==> config.mk <==
export PLATFORM = ihp-sg13g2
export DESIGN_NAME = pixel_frame_sink
export DESIGN_NICKNAME = d
export VERILOG_FILES = /design/src/rtl/pixel_frame_sink.sv
export SDC_FILE = /design/constraint.sdc
export NUM_CORES = 1
export LEC_CHECK = 0
export BUFFER_PORTS_ARGS = -buffer_cell sg13g2_buf_1
export CAP_MARGIN = 20
export CORE_ASPECT_RATIO = 1.75
export CORE_UTILIZATION = 50
export CTS_BUF_LIST = sg13g2_buf_4 sg13g2_buf_8
export CTS_CLUSTER_SIZE = 8
export DETAILED_ROUTE_END_ITERATION = 8
export GPL_TIMING_DRIVEN = 0
export PLACE_DENSITY = 0.7
export SLEW_MARGIN = 20
export SYNTH_ARGS = -nofsm -noshare
export SYNTH_HDL_FRONTEND = slang
export SYNTH_SLANG_ARGS = --single-unit
export TNS_END_PERCENT = 5
==> constraint.sdc <==
create_clock -name clk -period 2 [get_ports clk]
set_input_delay 0.1 -clock clk [delete_from_list [all_inputs] [get_ports clk]]
set_output_delay 0.1 -clock clk [all_outputs]
set_load 0.02 [all_outputs]
==> src/rtl/pixel_frame_sink.sv <==
// Sink for the processed pixel stream: FIFO for a polled reader, frame position tracking, per-frame checksum.
// Latency: rd_data/rd_valid 1 cycle after rd_en; frame_done/checksum 1 cycle after the last pixel of a frame.
// Backpressure: none on the pixel input (never stalls); pixels arriving while full without a pop are dropped and flagged.
module pixel_frame_sink #(
    parameter int DEPTH   = 16,
    parameter int FRAME_W = 32,
    parameter int FRAME_H = 32
) (
    input  logic                       clk,
    input  logic                       resetn,
    input  logic                       pixel_valid,
    input  logic [7:0]                 pixel_in,
    input  logic                       rd_en,
    output logic [7:0]                 rd_data,
    output logic                       rd_valid,
    output logic                       empty,
    output logic                       full,
    output logic [$clog2(DEPTH):0]     level,
    output logic                       overflow,
    input  logic                       clr_ovf,
    output logic                       frame_done,
    output logic [15:0]                checksum,
    output logic [7:0]                 frame_cnt
);

    localparam int AW = $clog2(DEPTH);
    localparam int LW = AW + 1;
    localparam int CW = (FRAME_W > 1) ? $clog2(FRAME_W) : 1;
    localparam int RW = (FRAME_H > 1) ? $clog2(FRAME_H) : 1;

    logic [7:0]    mem [DEPTH];
    logic [AW-1:0] wr_ptr;
    logic [AW-1:0] rd_ptr;
    logic [LW-1:0] level_nxt;
    logic          wr;
    logic          rd;
    logic          drop;

    logic [CW-1:0] col;
    logic [RW-1:0] row;
    logic [15:0]   acc;
    logic          last_col;
    logic          last_row;
    logic          eof;

    // A pop frees a slot in the same cycle, so a full FIFO still takes a pixel when rd_en is high.
    always_comb begin
        wr        = pixel_valid && (!full || rd_en);
        rd        = rd_en && !empty;
        drop      = pixel_valid && !wr;
        level_nxt = level + LW'(wr) - LW'(rd);
    end

    always_ff @(posedge clk) begin
        if (wr) begin
            mem[wr_ptr] <= pixel_in;
        end
    end

    always_ff @(posedge clk or negedge resetn) begin
        if (!resetn) begin
            wr_ptr   <= '0;
            rd_ptr   <= '0;
            level    <= '0;
            full     <= 1'b0;
            empty    <= 1'b1;
            rd_data  <= '0;
            rd_valid <= 1'b0;
        end else begin
            if (wr) begin
                wr_ptr <= wr_ptr + 1'b1;
            end
            if (rd) begin
                rd_data <= mem[rd_ptr];
                rd_ptr  <= rd_ptr + 1'b1;
            end
            rd_valid <= rd;
            level    <= level_nxt;
            full     <= (level_nxt == LW'(DEPTH));
            empty    <= (level_nxt == '0);
        end
    end

    // Set has priority over clear so a drop in the clearing cycle is not lost.
    always_ff @(posedge clk or negedge resetn) begin
        if (!resetn) begin
            overflow <= 1'b0;
        end else if (drop) begin
            overflow <= 1'b1;
        end else if (clr_ovf) begin
            overflow <= 1'b0;
        end
    end

    always_comb begin
        last_col = (col == CW'(FRAME_W - 1));
        last_row = (row == RW'(FRAME_H - 1));
        eof      = pixel_valid && last_col && last_row;
    end

    // Position and checksum advance on every strobe, dropped pixels included.
    always_ff @(posedge clk or negedge resetn) begin
        if (!resetn) begin
            col        <= '0;
            row        <= '0;
            acc        <= '0;
            checksum   <= '0;
            frame_cnt  <= '0;
            frame_done <= 1'b0;
        end else begin
            frame_done <= eof;
            if (eof) begin
                checksum  <= acc + {8'd0, pixel_in};
                acc       <= '0;
                col       <= '0;
                row       <= '0;
                frame_cnt <= frame_cnt + 1'b1;
            end else if (pixel_valid) begin
                acc <= acc + {8'd0, pixel_in};
                if (last_col) begin
                    col <= '0;
                    row <= row + 1'b1;
                end else begin
                    col <= col + 1'b1;
                end
            end
        end
    end

endmodule

==> metrics, run 1 <==
final worst path period need=1.82 ns; WHS=0.0185 ns; dominant cell by count in the synthesized netlist=dfrbpq_1; Layout Cells excl Fill=1043; Crit path arrival time=1.96 ns; gr usage total=8.68%; Clock Skews=0.00604 ns; P_int=11200 uW; gr ovfl total=0; power per cell area=723 nW/um^2; switching share of total power=22.9%; top cells by area, synth=dfrbpq_1, mux2_1, mux4_1; pre-CTS WS=-0.156 ns; num ports=55; Final period util=91.0%; status=complete, no violations; most frequent CP cell=and4_1; Worst slew margin=79.3%; flop and latch count out of synthesis=204; Skew-Pair Late Insertion Delay=0.26 ns; critical path peak fanout=8; leak pwr=1.03 uW; layout cell share with drive strength beyond 1=5.47%; post-DP HPWL=25400 um; post-synthesis instance total=766; CTS root buf=buf_8; H-tree levels=2; Vias per Instance=6.13; Synth Flop Type=dfrbpq_1; Net count, final=1055; synth-to-layout area growth=14.6%; pin count of the biggest net entering global routing=9; Clk pwr share=15.2%; power share of the combinational group=27.9%; Critical Path RT=2.14 ns; clock sink total=204; DRC violations left=0; max-fanout violation count=0; warnings from Yosys=1; 1st-iter DRT viols=300; Post-Syn Area per Cell=22.9 um^2; Final Total Pwr=14600 uW; Die Wd=177 um; endpoint class of the critical path=flop; Max Clock Freq=549 MHz; global-route wire length before repair=49100 um; CTS tree=done; endpoints failing setup=0; peak supply drop=7.59 mV; drt wl/cell=31.0 um; Longest Clk Path Bufs=3; clk slew on worst S/H paths=0.03 ns; vias=6394; Switch Pwr=3330 uW; core outline area=34700 um^2; antenna fix cells=0; max-slew violation count=0; min setup slack post-route=0.179 ns; number of global-route vias before repair=6646; Cell Area, Synth=17600 um^2; Final GP Congestion=0.439; port bufs=48; Yosys cell types=32; worst slew pin tran=0.520 ns; Initial Utilization=50.6%; Tap Cells=0; post-route ant nets=0; worst min path class=in2reg; critical path class=reg2reg; commonest cells in the netlist=dfrbpq_1, mux2_1, nand2_1, buf_1, o21ai_1; RSZ-0062 raised after global routing=no; die area=50000 um^2; post-synth top area cell=dfrbpq_1; initial antenna violation count=0; Placed Instances=1009; Final Hold Viols=0; Sequential Power Share=56.9%; WL final=32300 um; max-cap violations=0; Slowest cell on crit path=dfrbpq_1; CP max stage delay=0.21 ns; share of the synthesized area in the top cell type=56.9%; Final Util=58.0%; CP cell instances=and4_1, buf_2, and4_1, buf_8, and4_1, buf_8, buf_2, nand4_1, nor2_2, nand3_1, xnor2_1; total CTS buffers=31; CP startpoint kind=flop; # rows=65; First-pass DRT Iterations=4; Die Height=283 um; register area share after synthesis=56.9%
[flip-flops by register name (all words and copies together) (netlist names), 5 cells and up]
signal and cells:
rd_data 8, frame_cnt 8, col 5, row 5, level 5, checksum 16, mem 128, acc 16
[logic make-up (layout without fill, tap and decap cells)]
family / after synthesis / after routing / synth area share [%]
flip-flops: 204 / 204 / 56.9
other: 1 / 128 / 0.0414
multiplexers: 163 / 163 / 21.4
XOR/XNOR: 49 / 49 / 4.05
AND/OR/NAND/NOR: 178 / 178 / 8.96
buffers and inverters: 91 / 241 / 4.18
AO/OA/AOI/OAI: 80 / 80 / 4.42
[per-stage QoR]
| step | cell area, um^2 | TNS, ns |
|---|---|---|
| 3_3_place_gp | 18800 | -20.70 |
| 6_report | 20100 | 0 |
| 2_1_floorplan | 18500 | 0 |
| 3_5_place_dp | 19300 | -0.809 |
| 5_1_grt | 20100 | 0 |
| 4_1_cts | 20100 | 0 |
[power by group through the flow]
stage                     combinational, uW  clock [uW]  sequential [uW]
after CTS                              4060        2230             8290
final                                  4060        2220             8280
after global routing                   4380        2370             8410
after floorplan                        3060           0             8220
after global placement                 3880           0             8320
after detailed placement               4030           0             8360
[what timing repair did]
action / in CTS / in global routing
gates resized for setup: 3 / 4
hold buffers: 0 / 0
setup buffers: 0 / 0
cloned: 0 / 0
setup endpoints to repair: 7 / 13
pin swaps: 0 / 1
[cells in the final DEF (no fill, tap or decap), drive strengths merged]
master and instances:
xor2 15, nor4 2, o21ai 54, nor2 17
and3 1, or4 6, mux4 40, a22oi 5
nand2 69, nand2b 11, a221oi 3, nor2b 5
or3 5, and2 16, nor3 7, nand3b 1
buf 224, and4 6, or2 2, xnor2 34
tiehi 128, mux2 123, nand4 9, inv 17
a21o 7, a21oi 11, dfrbpq 204, nand3 21
[final timing paths]
path / depth (start not counted) / to / slack, ns / startpoint
hold / removal: 3 / overflow / 0.02 / clr_ovf
setup / recovery: 11 / frame_cnt[7] / 0.18 / col[1]
min in group asynchronous: 3 / row[4] / 0.34 / resetn
setup reg to reg: 11 / frame_cnt[7] / 0.18 / col[1]
max in group asynchronous: 5 / rd_ptr[2] / 1.16 / resetn
hold reg to reg: 2 / checksum[9] / 0.28 / checksum[9]
[area by class of cell]
cell class                 instances  area, um^2
fill                            1782       14600
sequential                       204        9990
multi-input combinational        470        6820
tie                              128         929
timing repair buffer             116         855
clock buffer                      33         778
buffer                            75         646
inverter                          16        87.1
clock inverter                     1        10.9
[per-layer routing]
| metal | share of wire, % | GRT usage [%] | up-vias | wire, um |
|---|---|---|---|---|
| Metal2 | 59 | 24.9 | 2948 | 19200 |
| Metal5 | 0.015 | 0 | - | 5 |
| Metal4 | 4.2 | 0.204 | 2 | 1360 |
| Metal1 | - | - | 3331 | - |
| Metal3 | 36 | 11.1 | 113 | 11800 |
[worst max-delay path: cells and delay by family (launching register included)]
kind | cells | cell delay, ns
XOR/XNOR | 1 | 0.11
flip-flops | 1 | 0.21
AND/OR/NAND/NOR | 6 | 0.98
buffers and inverters | 4 | 0.41
Power figures use the tool's default switching activity.
==> run 2: changes to the inputs <==
--- a/config.mk
+++ b/config.mk
@@ -15,3 +15,3 @@
 export GPL_TIMING_DRIVEN = 0
-export PLACE_DENSITY = 0.7
+export PLACE_DENSITY_LB_ADDON = 0.25
 export SLEW_MARGIN = 20
==> constraint.sdc (replaced) <==
create_clock -name clk -period 2 [get_ports clk]
set_input_delay 0 -clock clk [delete_from_list [all_inputs] [get_ports clk]]
set_output_delay 0 -clock clk [all_outputs]
set_load 0.02 [all_outputs]
==> run 2 against run 1 <==
  * Combinational power barely moved
  * Non-clock buffer count rose by 5
  * Highest routed layer unchanged
  * Flip-flop and latch count did not move
  * Largest cell class unchanged
==> metrics, run 2 (synthesis gave the netlist of run 1 again) <==
status=complete, no violations; Skew-Pair Late Insertion Delay=0.26 ns; max reg flops=128; Worst slew margin=80.9%; post-route ant nets=0; vias=6537; worst slew pin tran=0.479 ns; final worst path period need=1.82 ns; CP startpoint kind=flop; Critical Path RT=2.15 ns; Clock Skews=0.0102 ns; max-cap violations=0; WL final=32200 um; Crit path arrival time=1.97 ns; pin count of the biggest net entering global routing=9; Slowest cell on crit path=dfrbpq_1; setup TNS=0 ns; clk slew on worst S/H paths=0.03 ns; max-fanout violation count=0; endpoint class of the critical path=flop; CTS tree=done; drt wl/cell=30.7 um; Final Util=58.3%; endpoints failing setup=0; critical path peak fanout=8; Post-CTS Setup Repair Bufs=0; gr usage total=8.65%; RSZ-0062 raised after global routing=no; Tap Cells=0; peak supply drop=18.9 mV; crit path buf inv count=7; Most flops, register=mem; power per cell area=722 nW/um^2; global-route wire length before repair=49300 um; core outline area=34700 um^2; die area=50000 um^2; Final GP Congestion=0.436; H-tree levels=2; CP max stage delay=0.21 ns; Net count, final=1060; post-DP HPWL=25200 um; port bufs=48; synth-to-layout area growth=15.2%; CTS root buf=buf_8; most frequent CP cell=buf_2; Final Hold Viols=0; Max Clock Freq=549 MHz; # rows=65; gr ovfl total=0; max-slew violation count=0; highest-count cells in the layout ignoring fill and taps=dfrbpq_1, buf_1, tiehi, mux2_1, nand2_1; worst min path class=in2reg; 1st-iter DRT viols=297; Longest Clk Path Bufs=3; layout cell share with drive strength beyond 1=5.63%; clock sink total=204; Final period util=91.1%; top flop regs=mem x128, acc x16, checksum x16; num ports=55; WHS=0.0382 ns; antenna fix cells=0; First-pass DRT Iterations=4; Die Height=283 um; Initial Utilization=50.6%; CP cell instances=and4_1, buf_2, and4_1, buf_8, nand4_1, buf_2, buf_1, nand2_1, buf_2, buf_2, nor2_1, a22oi_1, inv_1; Vias per Instance=6.24; commonest non-fill, non-tap cell in the layout=dfrbpq_1; total CTS buffers=31; leak pwr=1.03 uW; Die Wd=177 um; DRC violations left=0; Largest delay share family, worst path=buffers and inverters; critical path class=reg2reg; number of global-route vias before repair=6666; initial antenna violation count=0
[run 2: worst register-to-register path, stage by stage, from the launching register on]
cell	delay [ns]
dfrbpq_1	0.21
and4_1	0.17
buf_2	0.09
and4_1	0.18
buf_8	0.09
nand4_1	0.11
buf_2	0.11
buf_1	0.17
nand2_1	0.13
buf_2	0.12
buf_2	0.15
nor2_1	0.06
a22oi_1	0.08
inv_1	0.04
[run 2: final timing paths]
check	startpoint	cells after the start	slack, ns	endpoint
min in group asynchronous	resetn	2	0.17	rd_ptr[1]
max reg2reg	col[1]	13	0.18	acc[5]
min reg2reg	checksum[13]	2	0.28	checksum[13]
max in group asynchronous	resetn	5	1.20	rd_data[6]
max	col[1]	13	0.18	acc[5]
min	pixel_valid	4	0.04	level[0]
[run 2: timing repair]
action | CTS | global route
endpoints found under the hold margin | 7 | 0
pin swaps | 0 | 1
hold buffers | 6 | 0
endpoints found under the setup margin | 8 | 19
gates resized for setup | 3 | 6
[run 2: metrics by stage]
| stage | area (um^2) | power (uW) | setup WS, ns | cells |
|---|---|---|---|---|
| 6_report | 20200 | 14600 | 0.178 | 1048 |
| 5_1_grt | 20200 | 15200 | 0.00549 | 1048 |
| 4_1_cts | 20200 | 14600 | 0.0196 | 1048 |
| 3_5_place_dp | 19300 | 12400 | -0.139 | 1008 |
| 3_3_place_gp | 18800 | 12200 | -0.164 | 941 |
| 2_1_floorplan | 18500 | 11300 | 0.472 | 893 |
[run 2: cell type report]
cell class / instances / area, um^2
Clock inverter: 1 / 10.9
Buffer: 75 / 646
Multi-Input combinational cell: 470 / 6820
Clock buffer: 33 / 778
Timing Repair Buffer: 121 / 947
Sequential cell: 204 / 9990
Inverter: 16 / 87.1
Tie cell: 128 / 929
Fill cell: 1764 / 14500
[run 2: layer usage]
layer,track usage [%],vias to the layer above,wire [um]
Metal3,10.9,119,11600
Metal2,24.8,3077,19400
Metal5,0,-,4
Metal1,-,3339,-
Metal4,0.408,2,1190
[run 2: report_power, final]
group	internal [uW]	switching, uW
combinational	2270	1810
sequential	7740	540
clock	1220	1010
==> run 3: changes to the inputs <==
Settings changed: SKIP_CTS_REPAIR_TIMING set to 1.
Clock period 2 ns to 1.6 ns, I/O delays scaled along.
==> run 3 against run 2 <==
  * The flow now finishes with violations (setup timing)
  * Global-route usage barely moved
  * Worst hold slack better by 0.0038 ns
  * Clock skew about the same
  * Flip-flop and latch count did not move
  * Combinational power rose by 27%
  * Utilization increased by 0.95 points
  * Critical path depth fell by 2
  * First-iteration DRC count up 0.34%
  * Via count down 0.54%
  * Sequential power grew 26%
  * Critical path type unchanged
  * Largest cell class unchanged
  * Largest power group unchanged
  * Highest routed layer is now Metal4
==> metrics, run 3 (synthesis gave the netlist of run 1 again) <==
Most flops, register=mem; worst slew pin tran=0.487 ns; Clock Skews=0.0102 ns; pre-CTS WS=-0.539 ns; worst min path class=in2reg; global-route wire length before repair=49000 um; total CTS buffers=31; critical path peak fanout=7; initial antenna violation count=0; CP cell instances=a22oi_1, o21ai_1, buf_2, a22oi_1, buf_4, o21ai_1, buf_1, o21ai_1, buf_2, or4_1, nand3_1; num ports=55; synth-to-layout area growth=17.1%; power per cell area=893 nW/um^2; Tap Cells=0; port bufs=48; max reg flops=128; Longest Clk Path Bufs=3; pin count of the biggest net entering global routing=9; wl on Metal2=18700 um; endpoint class of the critical path=flop; Crit path arrival time=1.75 ns; highest-count cells in the layout ignoring fill and taps=dfrbpq_1, buf_1, tiehi, mux2_1, nand2_1; WHS=0.0420 ns; multi-input logic area=6840 um^2; Worst slew margin=80.6%; Vias per Instance=6.15; Layout Cells excl Fill=1058; final worst path period need=1.61 ns; Placed Instances=1008; Fill cells=1734; Slowest cell on crit path=dfrbpq_2; H-tree levels=2; top flop regs=mem x128, acc x16, checksum x16; Skew-Pair Late Insertion Delay=0.26 ns; antenna fix cells=0; # rows=65; commonest non-fill, non-tap cell in the layout=dfrbpq_1; Final Hold Viols=0; flop-to-flop setup slack=-0.01 ns; CTS root buf=buf_8; vias=6502; Net count, final=1070; drt wl/cell=30.4 um; Die Height=283 um; CP startpoint kind=flop; gr ovfl total=0; leak pwr=1.02 uW; status=finished, violations left; CP max stage delay=0.21 ns; layout cell share with drive strength beyond 1=8.13%; DRC violations left=0; max-fanout violation count=0; endpoints failing setup=2; register area=10000 um^2; clk slew on worst S/H paths=0.03 ns; gr usage total=8.61%; Critical Path RT=1.74 ns; core outline area=34700 um^2; First-pass DRT Iterations=4; number of global-route vias before repair=6625; max-slew violation count=0; Final period util=101%; CTS tree=done; most frequent CP cell=o21ai_1; post-DP HPWL=25200 um; failing checks=setup timing; DR WL Metal3=11500 um; 1st-iter DRT viols=298; clock sink total=204; Metal4 WL=1980 um; Final GP Congestion=0.436; post-route ant nets=0; WL final=32200 um; min setup slack post-route=-0.0110 ns; critical path class=reg2reg; RSZ-0062 raised after global routing=yes; Die Wd=177 um; peak supply drop=11.4 mV; Initial Utilization=50.6%; Max Clock Freq=621 MHz; die area=50000 um^2; max-cap violations=0
==> run 3: changes by cell type in the layout (fill, tap and decap cells not counted), sizes merged <==
cell	delta
buf	+10
==> run 3: per-stage QoR <==
stage / TNS [ns] / power [uW] / utilization [%] / cell area [um^2]
floorplan: 0 / 14100 / - / 18500
global placement: -40.67 / 15300 / 54.3 / 18800
detailed placement: -12.42 / 15500 / 55.7 / 19300
CTS: -13.61 / 18300 / 58.0 / 20100
global route: -0.563 / 19200 / 59.3 / 20500
finish: -0.0127 / 18300 / 59.3 / 20500
==> run 3: worst max-delay path: cells and delay by family (launching register included) <==
| family | cells | cell delay [ns] |
|---|---|---|
| compound gates | 5 | 0.57 |
| buf+inv | 4 | 0.49 |
| flops | 1 | 0.21 |
| simple gates | 2 | 0.21 |
==> run 3: power by group <==
| part | switching, uW | internal [uW] |
|---|---|---|
| registers | 698 | 9680 |
| clock network | 1260 | 1530 |
| logic | 2240 | 2950 |
==> run 3: layout make-up <==
type,count,area share (%)
Sequential cell,204,48.7
Inverter,16,0.424
Buffer,72,3.11
Clock inverter,1,0.0530
Clock buffer,33,3.79
Tie cell,128,4.52
Timing Repair Buffer,134,6.12
Multi-Input combinational cell,470,33.3
==> run 3: path summary, 6_finish.rpt <==
| path | startpoint | to | depth (start not counted) |
|---|---|---|---|
| hold / removal | pixel_valid | level[0] | 4 |
| setup reg to reg | acc[1] | checksum[14] | 11 |
| setup / recovery | acc[1] | checksum[14] | 11 |
| hold reg to reg | frame_cnt[7] | frame_cnt[7] | 1 |
| max in group asynchronous | resetn | rd_data[6] | 5 |
| min in group asynchronous | resetn | checksum[5] | 2 |
==> run 3: routing by layer <==
layer | track usage [%] | part of all wire [%]
Metal5 | 0 | 0
Metal4 | 0.408 | 6.2
Metal3 | 10.8 | 36
Metal2 | 24.7 | 58
